File: src/rtl/ft_pkg.sv
// Shared types and default sizing for the fault-tolerance recovery path
// (sequencer, controller and checkpoint store).
package ft_pkg;

  localparam int FT_NREGS  = 32;
  localparam int FT_ADDR_W = 5;
  localparam int FT_DATA_W = 32;

  typedef enum logic [1:0] {
    IDLE,
    RESTORE,
    LOAD_PC,
    DONE
  } ft_rseq_state_e;

endpackage

File: src/rtl/ft_recovery_seq_if.sv
// Checkpoint read port plus core register-file / PC load port of the
// recovery sequencer. master = sequencer, slave = store/core side.
interface ft_recovery_seq_if
  import ft_pkg::*;
#(
  parameter int ADDR_W = FT_ADDR_W,
  parameter int DATA_W = FT_DATA_W
);

  logic [ADDR_W-1:0] ckpt_raddr_o;
  logic [DATA_W-1:0] ckpt_rdata_i;
  logic [DATA_W-1:0] ckpt_pc_i;
  logic              rf_we_o;
  logic [ADDR_W-1:0] rf_waddr_o;
  logic [DATA_W-1:0] rf_wdata_o;
  logic              pc_we_o;
  logic [DATA_W-1:0] pc_o;

  modport master (
    output ckpt_raddr_o, rf_we_o, rf_waddr_o, rf_wdata_o, pc_we_o, pc_o,
    input  ckpt_rdata_i, ckpt_pc_i
  );

  modport slave (
    input  ckpt_raddr_o, rf_we_o, rf_waddr_o, rf_wdata_o, pc_we_o, pc_o,
    output ckpt_rdata_i, ckpt_pc_i
  );

endinterface

File: src/rtl/ft_edge_detect.sv
// Registered rising-edge detector; the history flop updates every cycle so
// a held level produces exactly one rise.
module ft_edge_detect (
  input  logic clk_i,
  input  logic rst_ni,
  input  logic d,
  output logic rise
);

  logic q;

  always_ff @(posedge clk_i or negedge rst_ni) begin
    if (!rst_ni) q <= 1'b0;
    else         q <= d;
  end

  assign rise = d & ~q;

endmodule

File: src/rtl/ft_recovery_seq.sv
// Restores the checkpointed register file (x1..NREGS-1) and PC into the core
// pair after a lockstep mismatch, then pulses recovery_done_o.
//
// state   | meaning
// IDLE    | waiting for an enabled recover_i rising edge
// RESTORE | one checkpoint read per cycle, write stage one cycle behind
// LOAD_PC | last register write plus PC load strobe
// DONE    | single-cycle completion pulse, then back to IDLE
module ft_recovery_seq
  import ft_pkg::*;
#(
  parameter int NREGS  = FT_NREGS,
  parameter int ADDR_W = FT_ADDR_W,
  parameter int DATA_W = FT_DATA_W
) (
  input  logic                clk_i,
  input  logic                rst_ni,
  input  logic                enable_i,
  input  logic                recover_i,
  ft_recovery_seq_if.master   bus,
  output logic                busy_o,
  output logic                recovery_done_o
);

  localparam logic [ADDR_W-1:0] LAST_ADDR = ADDR_W'(NREGS - 1);
  localparam logic [ADDR_W-1:0] FIRST_ADDR = ADDR_W'(1);

  ft_rseq_state_e    state;
  logic              rec_rise;
  logic [ADDR_W-1:0] cnt;
  logic              wr_q;
  logic [ADDR_W-1:0] waddr_q;
  logic              pc_we_q;
  logic [DATA_W-1:0] pc_q;
  logic              busy_q;
  logic              done_q;

  ft_edge_detect u_rec_edge (
    .clk_i  (clk_i),
    .rst_ni (rst_ni),
    .d      (recover_i),
    .rise   (rec_rise)
  );

  // The counter is compared before incrementing, so it stops at LAST_ADDR
  // even when NREGS == 2**ADDR_W.
  always_ff @(posedge clk_i or negedge rst_ni) begin
    if (!rst_ni) begin
      state   <= IDLE;
      cnt     <= '0;
      wr_q    <= 1'b0;
      waddr_q <= '0;
      pc_we_q <= 1'b0;
      pc_q    <= '0;
      busy_q  <= 1'b0;
      done_q  <= 1'b0;
    end else begin
      wr_q    <= 1'b0;
      pc_we_q <= 1'b0;
      done_q  <= 1'b0;
      case (state)
        IDLE: begin
          if (rec_rise && enable_i) begin
            state  <= RESTORE;
            cnt    <= FIRST_ADDR;
            busy_q <= 1'b1;
          end
        end
        RESTORE: begin
          wr_q    <= 1'b1;
          waddr_q <= cnt;
          if (cnt == LAST_ADDR) begin
            state   <= LOAD_PC;
            cnt     <= '0;
            pc_we_q <= 1'b1;
            pc_q    <= bus.ckpt_pc_i;
          end else begin
            cnt <= cnt + FIRST_ADDR;
          end
        end
        LOAD_PC: begin
          state  <= DONE;
          done_q <= 1'b1;
        end
        DONE: begin
          state  <= IDLE;
          busy_q <= 1'b0;
        end
        default: state <= IDLE;
      endcase
    end
  end

  // Store data arrives in the write cycle itself, so it is forwarded
  // directly and forced to zero whenever no write is active.
  assign bus.ckpt_raddr_o = cnt;
  assign bus.rf_we_o      = wr_q;
  assign bus.rf_waddr_o   = waddr_q;
  assign bus.rf_wdata_o   = wr_q ? bus.ckpt_rdata_i : '0;
  assign bus.pc_we_o      = pc_we_q;
  assign bus.pc_o         = pc_q;
  assign busy_o           = busy_q;
  assign recovery_done_o  = done_q;

endmodule

File: src/flat_wrapper.sv
// flat-port wrapper written by rule: the top's interface ports become plain ports
module ft_recovery_seq_flat import ft_pkg::*;
#(
  parameter int NREGS  = FT_NREGS,
  parameter int ADDR_W = FT_ADDR_W,
  parameter int DATA_W = FT_DATA_W
)
  (clk_i, rst_ni, enable_i, recover_i, busy_o, recovery_done_o, bus_ckpt_raddr_o, bus_rf_we_o, bus_rf_waddr_o, bus_rf_wdata_o, bus_pc_we_o, bus_pc_o, bus_ckpt_rdata_i, bus_ckpt_pc_i);
  ft_recovery_seq_if #(.ADDR_W(ADDR_W), .DATA_W(DATA_W)) bus_i ();
  input  logic clk_i;
  input  logic rst_ni;
  input  logic enable_i;
  input  logic recover_i;
  output logic busy_o;
  output logic recovery_done_o;
  output wire logic [$bits(bus_i.ckpt_raddr_o)-1:0] bus_ckpt_raddr_o;
  output wire logic [$bits(bus_i.rf_we_o)-1:0] bus_rf_we_o;
  output wire logic [$bits(bus_i.rf_waddr_o)-1:0] bus_rf_waddr_o;
  output wire logic [$bits(bus_i.rf_wdata_o)-1:0] bus_rf_wdata_o;
  output wire logic [$bits(bus_i.pc_we_o)-1:0] bus_pc_we_o;
  output wire logic [$bits(bus_i.pc_o)-1:0] bus_pc_o;
  input wire logic [$bits(bus_i.ckpt_rdata_i)-1:0] bus_ckpt_rdata_i;
  input wire logic [$bits(bus_i.ckpt_pc_i)-1:0] bus_ckpt_pc_i;
  assign bus_ckpt_raddr_o = bus_i.ckpt_raddr_o;
  assign bus_rf_we_o = bus_i.rf_we_o;
  assign bus_rf_waddr_o = bus_i.rf_waddr_o;
  assign bus_rf_wdata_o = bus_i.rf_wdata_o;
  assign bus_pc_we_o = bus_i.pc_we_o;
  assign bus_pc_o = bus_i.pc_o;
  assign bus_i.ckpt_rdata_i = bus_ckpt_rdata_i;
  assign bus_i.ckpt_pc_i = bus_ckpt_pc_i;
  ft_recovery_seq #(.NREGS(NREGS), .ADDR_W(ADDR_W), .DATA_W(DATA_W)) u_core (.clk_i(clk_i), .rst_ni(rst_ni), .enable_i(enable_i), .recover_i(recover_i), .bus(bus_i), .busy_o(busy_o), .recovery_done_o(recovery_done_o));
endmodule
File: config.mk
export PLATFORM = ihp-sg13g2
export DESIGN_NAME = ft_recovery_seq_flat
export DESIGN_NICKNAME = d
export VERILOG_FILES = /design/src/rtl/ft_pkg.sv /design/src/rtl/ft_recovery_seq_if.sv /design/src/rtl/ft_edge_detect.sv /design/src/rtl/ft_recovery_seq.sv /design/src/flat_wrapper.sv
export SDC_FILE = /design/constraint.sdc
export NUM_CORES = 1
export LEC_CHECK = 0
export BUFFER_PORTS_ARGS = -buffer_cell sg13g2_buf_2
export CAP_MARGIN = 20
export CORE_ASPECT_RATIO = 0.75
export CORE_UTILIZATION = 45
export CTS_CLUSTER_DIAMETER = 150
export DETAILED_ROUTE_END_ITERATION = 8
export PLACE_DENSITY = 0.82
export SYNTH_ARGS = -nofsm -noshare
export SYNTH_HDL_FRONTEND = slang
export SYNTH_SLANG_ARGS = --single-unit
File: constraint.sdc
create_clock -name clk_i -period 1.4 [get_ports clk_i]
set_clock_uncertainty 0.2 [all_clocks]
set_input_delay 0.14 -clock clk_i [delete_from_list [all_inputs] [get_ports clk_i]]
set_output_delay 0.14 -clock clk_i [all_outputs]
set_load 0.05 [all_outputs]
After elaboration in Yosys (flattened, before gate mapping) --
Cells that the tools add are included. Widths: inputs -> output; s select.
Storage, ports and cells: flip-flop bits (word level) 49, bits of input ports 68, word-level logic and storage cells 39
Operators by class: $add $sub $neg 1, equal/unequal tests 6, muxes and demuxes 13, bitwise gates (word level) 2, reductions and logical operators 8
Operators with widths (number):
- $mux 32 | 1
- $mux 5 | 2
- $pmux 5 s2 | 1
- $pmux 2 s4 | 1
- $reduce_and 2->1 | 4
- $add 5x1->5 const B | 1
- $eq 5x5->1 const B | 1
- $mux 1 | 5
- $eq 2x2->1 const B | 2
- $mux 2 | 2
- $ne 2x1->1 const B | 2
- $reduce_bool 2->1 | 2
- $eq 2x1->1 const B | 1
- $logic_not 2->1 | 1
- $pmux 1 s2 | 1
- $and 1x1->1 | 1
- $logic_and 1x1->1 | 1
- $not 1->1 | 1

Depth between registers and ports, before layout --
Gate-level depths: netlist (run 1).
depth in word-level cells 5, gate-level depth with buffers 7, mapped depth without buffers 4

Cells and area by module --
Synthesis (run 1) repeated with hierarchy kept, for this count alone.
Second synthesis, totals: cells, all modules 170, area, all modules 3962.6 µm²
Modules (own cells, without submodules):
- ft_recovery_seq | times used 1, cells each 168, area each 3901.0 µm², sequential area each 2351.5 µm²
- ft_edge_detect | times used 1, cells each 2, area each 61.7 µm², sequential area each 49.0 µm²

Least setup slack after synthesis (run 1) --
No wires, ideal clock.
path kind register -> register, from reg u_core.cnt[0], in the netlist u_core.bus.ckpt_raddr_o[0], to reg u_core.pc_q[10], in the netlist u_core.bus.pc_o[10], library setup time 0.123 ns, data arrival time 1.089 ns, required time 1.077 ns, path slack -0.012 ns, cell stages (with the launch flop) 6, path buffers 2, clock period less this slack 1.412 ns, cell sequence dfrbpq_1 -> nand4_1 -> nor3_2 -> buf_8 -> buf_16 -> mux2_1
On the way: cells in the longest elaborated chain, start to end 2
RTL lines:
- from (decl) | RTL line ft_recovery_seq.sv:30 | logic [ADDR_W-1:0] cnt;
- from (signal assigned) | RTL line ft_recovery_seq.sv:78 | cnt <= cnt + FIRST_ADDR;
- $eq 5x5->1 | RTL line ft_recovery_seq.sv:72 | if (cnt == LAST_ADDR) begin
- $reduce_and 2->1 (no line)
- to (signal assigned) | RTL line ft_recovery_seq.sv:76 | pc_q <= bus.ckpt_pc_i;
- to (decl) | RTL line ft_recovery_seq.sv:34 | logic [DATA_W-1:0] pc_q;
No other way between the ends. A chain may end at the register's enable or synchronous reset.

Worst setup path in the final report (run 1) --
from reg u_core.cnt[1], in the netlist u_core.bus.ckpt_raddr_o[1], to reg u_core.pc_q[3], in the netlist u_core.bus.pc_o[3]
The elaborated chain is that of the path after synthesis.

==> summary.txt, run 1 <==
Status
  • Outcome: finished, final reports clean

Pwr
  • Maximum VDD drop: 12.0 mV
  • Leakage dissipation: 0.213 uW
  • P per Cell Area: 918 mW/mm2
  • Part of the power in combinational logic: 42.1%
  • Net switching component of the power: 2020 uW
  • Fraction of power consumed by the clock network: 9.9%
  • Internal Pwr Total: 3530 uW
  • Power share of the sequential group: 48.0%
  • Proportion of total power due to net switching: 36.4%

Timing
  • Count of final hold-check violations: 0
  • Post-route worst setup slack: 0.105 ns
  • Max-fanout violation count: 0
  • Max Clock Freq: 0.772 GHz
  • Ratio of final minimum period to clock period: 92.5%
  • Transition time of the tightest slew-check pin: 0.251 ns
  • Unrepaired setup endpoints after global routing: false
  • Number of max-slew violations in the final report: 0
  • Worst-case headroom to the max-slew limit: 90.0%
  • Final setup vio count: 0
  • Shortest period the worst path allows: 1.30 ns
  • Setup TNS: 0 ns

Global route
  • Fraction of Metal4 tracks used by global routing: 0%
  • Maximum number of pins on one net before global-route repair: 9
  • Vias in the first global route: 2144
  • Metal3 usage: 14.3%
  • Metal2 global-route usage: 18.8%
  • GRT Residual Overflow: 0
  • Busiest metal layer after global routing: Metal2
  • Total global routing track utilization: 8.17%
  • First-pass GRT wire length: 15200 um
  • Number of antenna violations at the first check in global routing: 0

Detailed routing
  • Per-cell routed wire length: 27.1 um
  • DRC violation total after the first TritonRoute iteration: 45
  • Via count normalized by instance count: 5.07
  • Total detailed-routing wirelength: 10400 um
  • Detailed-router iteration count before antenna repair: 5
  • Remaining antenna violation count after routing: 0
  • Via count: 1951
  • Final routed DRC violation total: 0

Clock network
  • Buffer cell driving the clock tree root: buf_4
  • Insertion delay to the later sink of the worst-skew pair: 0.22 ns
  • Longest Clk Path Bufs: 2
  • TritonCTS clock tree: done
  • Number of instances resized during post-cts repair: 0
  • Number of levels in the clock H-tree: 3
  • Post-CTS setup buffer count: 0
  • Clock sinks: 49
  • Total CTS buffers: 9
  • Number of hold buffers added after cts: 34
  • CTS clock-pin slew for the worst setup and hold paths: 0.05 ns

Synthesis
  • Total standard cell area after synthesis: 0.00399 mm2
  • Instance count of the mapped netlist: 172
  • Syn. warnings: 1
  • Sequential area share after synthesis: 60.2%
  • Mean post-synth cell area: 23.2 um2
  • Total of flip-flops plus latches after synthesis: 49
  • Total nets after synthesis: 240
  • Post-synth cell types: 23

Floorplan
  • Effective utilization at floorplan: 46.5%
  • Number of well-tap cells placed: 0
  • Die Y: 117 um
  • Die X-Extent: 144 um
  • Die area: 0.0168 mm2
  • Row count: 21
  • CORE AREA: 0.00857 mm2
  • I/O pin count: 146

Place
  • Setup slack at placement: 0.121 ns
  • Detail Placement HPWL: 8170 um
  • Placer congestion estimate: 0.539
  • Number of port buffers: 145

Job
  • Number of maximum-capacitance violations: 0

Setup path
  • Critical path fanouts, max: 8
  • Data required time at the worst endpoint: 1.30 ns
  • Startpoint class of the critical path: flip-flop
  • Capturing element type of the critical path: flip-flop
  • Critical Setup Path Class: reg -> reg
  • Endpoint arrival time on the critical path: 1.20 ns
  • Number of cells on the worst reg-to-reg path: 5

Min path
  • Instance count along the most critical hold path: 4
  • Worst Hold Class: in -> reg

Final layout
  • Layout Utilization: 70.4%
  • Net total in the final layout: 448
  • Synthesis-to-finish area growth: 51.3%
  • Fill count: 380
  • Fraction of layout cells with a size suffix above 1: 44.2%
  • Antenna fix cells: 0
==> layout by cell type (no fill, tap or decap) <==
| master | instances |
|---|---|
| nor3_2 | 1 |
| mux2_2 | 5 |
| buf_4 | 9 |
| dfrbpq_1 | 47 |
| a22oi_1 | 2 |
| nand4_1 | 3 |
| inv_1 | 12 |
| nand3b_1 | 2 |
| nor2_1 | 2 |
| mux2_1 | 31 |
| or3_2 | 1 |
| buf_8 | 1 |
| nand2b_1 | 3 |
| and2_1 | 34 |
| dfrbpq_2 | 2 |
| nand2_1 | 5 |
| a21oi_1 | 1 |
| or2_1 | 2 |
| dlygate4sd3_1 | 34 |
| nor2b_1 | 2 |
| buf_1 | 21 |
| nand3_1 | 5 |
| o21ai_1 | 8 |
| buf_2 | 151 |
| a21o_1 | 1 |
==> cells by family (layout without fill, tap and decap cells) <==
group / Yosys count / in the layout / share of synthesized area, %
AND/OR/NAND/NOR: 60 / 60 / 14.0
flip-flops: 49 / 49 / 60.2
buffers and inverters: 15 / 228 / 6.37
AO/OA/AOI/OAI: 12 / 12 / 2.91
multiplexers: 36 / 36 / 16.6
==> registers in the layout, indices dropped and copies added (netlist names) <==
name / cells
u_core.bus.pc_o: 32
u_core.bus.ckpt_raddr_o: 5
u_core.bus.rf_waddr_o: 5
u_core.state: 2
u_core.bus.pc_we_o: 1
u_core.bus.rf_we_o: 1
u_core.busy_o: 1
u_core.recovery_done_o: 1
u_core.u_rec_edge.q: 1
==> cell usage after synthesis <==
cell type  number  share of area [%]
a22oi_1         2               0.54
nor2_1          2               0.36
nand3_1         5                1.1
mux2_2          5                2.5
buf_8           2                1.2
mux2_1         31                 14
or2_1           2               0.45
dfrbpq_1       49                 60
or3_2           1               0.36
nand2b_1        3               0.68
inv_1           5               0.68
buf_1           4               0.73
nand3b_1        2               0.64
buf_4           1               0.36
nand2_1         5               0.91
and2_1         34                7.7
nor2b_1         2               0.45
o21ai_1         8                1.8
nor3_2          1               0.41
buf_16          3                3.4
a21o_1          1               0.32
a21oi_1         1               0.23
nand4_1         3               0.82
==> per-layer routing <==
| metal | wire (um) | up-vias |
|---|---|---|
| Metal5 | 7 | - |
| Metal4 | 90 | 2 |
| Metal3 | 5280 | 18 |
| Metal2 | 5060 | 887 |
| Metal1 | - | 1044 |
==> power groups by stage <==
stage	combinational, uW	clock [uW]	sequential, uW
floorplan	894	0	3350
global placement	2260	0	2660
detailed placement	2280	0	2680
CTS	2340	565	2660
global route	2460	622	2690
finish	2330	551	2660
==> path summary, 6_finish.rpt <==
path / startpoint / end / slack (ns)
setup / recovery: u_core.bus.ckpt_raddr_o[1]$_DFFE_PN0P_ / u_core.bus.pc_o[3]$_DFFE_PN0P_ / 0.10
hold / removal: enable_i / u_core.bus.ckpt_raddr_o[2]$_DFFE_PN0P_ / 0.09
setup reg to reg: u_core.bus.ckpt_raddr_o[1]$_DFFE_PN0P_ / u_core.bus.pc_o[3]$_DFFE_PN0P_ / 0.10
hold reg to reg: u_core.bus.rf_waddr_o[4]$_DFFE_PN0P_ / u_core.bus.rf_waddr_o[4]$_DFFE_PN0P_ / 0.09
max in group asynchronous: rst_ni / u_core.bus.pc_o[17]$_DFFE_PN0P_ / 0.27
min in group asynchronous: rst_ni / u_core.bus.pc_o[24]$_DFFE_PN0P_ / 0.32
==> cell type report <==
class                           count  area [um2]  area share [%]
Sequential cell                    49        2400            39.8
Clock buffer                        9         131            2.16
Inverter                            5        27.2           0.451
Multi-Input combinational cell    108        1340            22.1
Timing Repair Buffer              207        2100            34.8
Clock inverter                      7        38.1           0.631
==> worst max-delay path: stages (launching register included) <==
cell and delay [ns]:
dfrbpq_2 0.23, nand4_1 0.17, nor3_2 0.12, buf_8 0.11, buf_2 0.14, mux2_2 0.21
==> metrics by stage <==
| step | std cells | power (uW) | hold WS (ns) | cell area (um2) |
|---|---|---|---|---|
| 2_1_floorplan | 172 | 4240 | -0.0278 | 3990 |
| 5_1_grt | 385 | 5780 | 0.0966 | 6040 |
| 6_report | 385 | 5540 | 0.0872 | 6040 |
| 3_3_place_gp | 335 | 4910 | 0.0407 | 5310 |
| 3_5_place_dp | 335 | 4960 | 0.0427 | 5310 |
| 4_1_cts | 385 | 5570 | 0.0763 | 6040 |
Note: power is estimated with default switching activity, not from simulation.
==> run 2, diff against run 1 <==
- ABC_AREA: not set -> 1
==> run 2 against run 1 <==
- maximum frequency fell by 0.89%
- sequential share of layout area fell by 1.1 points
- register-to-register slack barely moved
- wire length rose by 3.5%
- critical path depth rose by 1
- worst hold slack improved by 0.0069 ns
==> summary.txt, run 2 <==
Status
  • Outcome: finished, final reports clean

Global route
  • First-pass GRT wire length: 16000 um (+5.1%)
  • Number of antenna violations at the first check in global routing: 0 (unchanged)
  • Vias in the first global route: 2323 (+8.3%)
  • GRT Residual Overflow: 0 (unchanged)
  • Maximum number of pins on one net before global-route repair: 9 (unchanged)
  • Total global routing track utilization: 8.55% (+0.38 points)

Timing
  • Max-fanout violation count: 0 (unchanged)
  • Final setup vio count: 0 (unchanged)
  • Max Clock Freq: 0.765 GHz (-0.89%)
  • Count of final hold-check violations: 0 (unchanged)
  • Worst-case headroom to the max-slew limit: 92.6% (+2.7 points)
  • Fin Hold WS: 0.0941 ns (+0.00688 ns)
  • Post-route worst setup slack: 0.0932 ns (-0.0117 ns)
  • Shortest period the worst path allows: 1.31 ns (+0.0117 ns)
  • Ratio of final minimum period to clock period: 93.3% (+0.83 points)
  • Number of max-slew violations in the final report: 0 (unchanged)
  • Transition time of the tightest slew-check pin: 0.184 ns (-0.0669 ns)

Synthesis
  • Share of the synthesized netlist area taken by xor and xnor gates: 0% (unchanged)
  • Total nets after synthesis: 338 (+41%)
  • Share of cell area taken by muxes after synthesis: 0.449% (-16 points)
  • Post-synthesis compound-gate area fraction: 10.8% (+7.9 points)
  • Top-count cell post-synth: nand2_1
  • Post-synth top area cell: dfrbpq_1
  • Simple-gate area share of the yosys netlist: 16.3% (+2.3 points)
  • Yosys top cell area share: 59.5% (-0.70 points)
  • Total standard cell area after synthesis: 0.00404 mm2 (+1.2%)
  • Total of flip-flops plus latches after synthesis: 49 (unchanged)
  • Most common library cells after synthesis: nand2_1 (77), inv_1 (73), dfrbpq_1 (49), o21ai_1 (42), buf_1 (6)
  • Cell types with the largest area share after synthesis: dfrbpq_1 (59%), nand2_1 (14%), inv_1 (9.8%)
  • Most common flop cell mapped by yosys: dfrbpq_1
  • Largest family of logic cells by synthesized area: simple AND/OR/NAND/NOR gates
  • Mean post-synth cell area: 15.0 um2 (-36%)
  • Sequential area share after synthesis: 59.5% (-0.70 points)
  • Instance count of the mapped netlist: 270 (+57%)
  • Post-synth cell types: 17 (-26%)
  • Syn. warnings: 1 (unchanged)

Clock network
  • TritonCTS clock tree: done
  • Insertion delay to the later sink of the worst-skew pair: 0.23 ns (about the same)
  • Buffer cell driving the clock tree root: buf_4
  • Post-CTS setup buffer count: 0 (unchanged)
  • Clock sinks: 49 (unchanged)
  • CTS clock-pin slew for the worst setup and hold paths: 0.05 ns (about the same)
  • Number of levels in the clock H-tree: 3 (unchanged)
  • Total CTS buffers: 9 (unchanged)
  • Longest Clk Path Bufs: 2 (unchanged)

Floorplan
  • Row count: 21 (unchanged)
  • Die Y: 117 um (+0.41%)
  • Number of well-tap cells placed: 0 (unchanged)
  • CORE AREA: 0.00865 mm2 (+0.89%)
  • I/O pin count: 146 (unchanged)
  • Effective utilization at floorplan: 46.7% (+0.14 points)
  • Die area: 0.0169 mm2 (+0.86%)
  • Die X-Extent: 144 um (+0.45%)

Setup path
  • Crit path launch: u_core.bus.ckpt_raddr_o[1]$_DFFE_PN0P_
  • Slowest cell on crit path: dfrbpq_1
  • Number of cells on the worst reg-to-reg path: 6 (+1)
  • Flop-to-flop setup slack: 0.09 ns (about the same)
  • Endpoint of the worst-slack reg-to-reg timing path: u_core.bus.pc_o[14]$_DFFE_PN0P_
  • Critical Setup Path Class: reg -> reg
  • Critical Path End: u_core.bus.pc_o[14]$_DFFE_PN0P_
  • Slowest stage delay, CP: 0.23 ns (about the same)
  • Endpoint arrival time on the critical path: 1.21 ns (about the same)
  • Cell breakdown of the critical path: nand2_1 > nor3_2 > nand2_1 > buf_1 > buf_1 > o21ai_1
  • Data required time at the worst endpoint: 1.30 ns (about the same)
  • Capturing element type of the critical path: flip-flop
  • Startpoint class of the critical path: flip-flop
  • Critical path fanouts, max: 8 (unchanged)
  • Reg-to-reg critical path startpoint: u_core.bus.ckpt_raddr_o[1]$_DFFE_PN0P_

Final layout
  • Fill count: 403 (+6.1%)
  • Antenna fix cells: 0 (unchanged)
  • Max FFs per register: 32 (unchanged)
  • Highest-count cells in the layout ignoring fill and taps: buf_2 (151), inv_1 (80), nand2_1 (77)
  • Net total in the final layout: 545 (+22%)
  • Synthesis-to-finish area growth: 53.3%
  • Most common cell after layout, fill and taps aside: buf_2
  • Layout Utilization: 71.6% (+1.2 points)
  • Fraction of layout cells with a size suffix above 1: 34.0% (-10 points)

Place
  • Setup slack at placement: 0.0863 ns (-0.0350 ns)
  • Placer congestion estimate: 0.613 (+14%)
  • Number of port buffers: 145 (unchanged)
  • Detail Placement HPWL: 8400 um (+2.9%)

Detailed routing
  • Remaining antenna violation count after routing: 0 (unchanged)
  • Metal2 WL: 5560 um (+10%)
  • Detailed-router iteration count before antenna repair: 4 (-1)
  • Metal3 Routed Length: 5070 um (-4.0%)
  • Total detailed-routing wirelength: 10800 um (+3.5%)
  • Per-cell routed wire length: 22.4 um (-17%)
  • DRC violation total after the first TritonRoute iteration: 122 (+170%)
  • Via count normalized by instance count: 4.66 (-8.1%)
  • Total length of routed Metal4 wires: 165 um (+83%)
  • Final routed DRC violation total: 0 (unchanged)
  • Via count: 2244 (+15%)

Pwr
  • Leakage dissipation: 0.205 uW (-3.9%)
  • P per Cell Area: 1040 mW/mm2 (+13%)
  • Maximum VDD drop: 26.9 mV (+120%)

Min path
  • Worst Hold Class: reg -> reg

Job
  • Number of maximum-capacitance violations: 0 (unchanged)
-- run 2: cell types whose count changed in the layout (fill, tap and decap cells not counted), sizes merged, moves of 2 or more --
| cell | delta |
|---|---|
| a21o | +2 |
| mux2 | -35 |
| or2 | -2 |
| nor2 | +2 |
| o21ai | +34 |
| nand4 | -3 |
| a22oi | -2 |
| nand3 | -2 |
| inv | +69 |
| nand2 | +73 |
| nand2b | -2 |
| and2 | -34 |
| nand3b | -2 |
-- run 2: worst min path at each step --
stage                                           to  slack, ns  cells past startpoint                            from
floorplan            u_core.u_rec_edge.q$_DFF_PN0_      -0.03                      0                       recover_i
global placement     u_core.u_rec_edge.q$_DFF_PN0_       0.04                      1                       recover_i
detailed placement   u_core.u_rec_edge.q$_DFF_PN0_       0.04                      1                       recover_i
CTS                 u_core.bus.pc_o[9]$_DFFE_PN0P_       0.09                      2  u_core.bus.pc_o[9]$_DFFE_PN0P_
global route        u_core.bus.pc_o[9]$_DFFE_PN0P_       0.11                      2  u_core.bus.pc_o[9]$_DFFE_PN0P_
finish              u_core.bus.pc_o[9]$_DFFE_PN0P_       0.09                      2  u_core.bus.pc_o[9]$_DFFE_PN0P_
-- run 2: report_power, final --
group          switching, uW  internal, uW
clock network            301           252
registers                265          2740
logic                   2070           823
total                   2630          3810
-- run 2: cell type report --
type | instances | area (um2) | area share, %
repair buffers | 207 | 2090 | 33.8
flip-flops and latches | 49 | 2400 | 38.8
clock inverters | 7 | 38.1 | 0.615
inverters | 74 | 408 | 6.59
multi-input cells | 136 | 1120 | 18.1
clock buffers | 9 | 131 | 2.11
-- run 2: what timing repair did --
item                       in CTS  in global routing
setup endpoints to repair       0                 23
hold buffers                   35                  0
hold endpoints to repair       38                  0
gates resized for setup         0                  2
-- run 2: kinds of logic (layout without fill, tap and decap cells) --
group,after synthesis,count (layout)
simple gates,88,88
buf+inv,85,297
flops,49,49
compound gates,47,47
mux,1,1
-- run 2: per-stage QoR --
stage	cell area (um2)	setup TNS, ns	power, uW	std cells
after global placement	5440	0	5780	431
after detailed placement	5440	0	5850	431
after global routing	6190	-0.0202	6740	482
final	6190	0	6450	482
after floorplan	4040	0	4890	270
after CTS	6180	0	6460	482
-- run 2: worst max-delay path: cells and delay by family (launching register included) --
kind / cells / cell delay, ns
DFF: 1 / 0.23
and+or+nand+nor: 3 / 0.34
buffers and inverters: 2 / 0.30
AOI/OAI and AO/OA: 1 / 0.11
-- run 2: routing by layer --
layer / GRT usage, % / part of all wire (%) / vias to the layer above
Metal1: - / - / 1250
Metal2: 20.0 / 51 / 960
Metal3: 14.7 / 47 / 34
Metal4: 0.165 / 1.5 / 0
Metal5: 0 / 0 / -
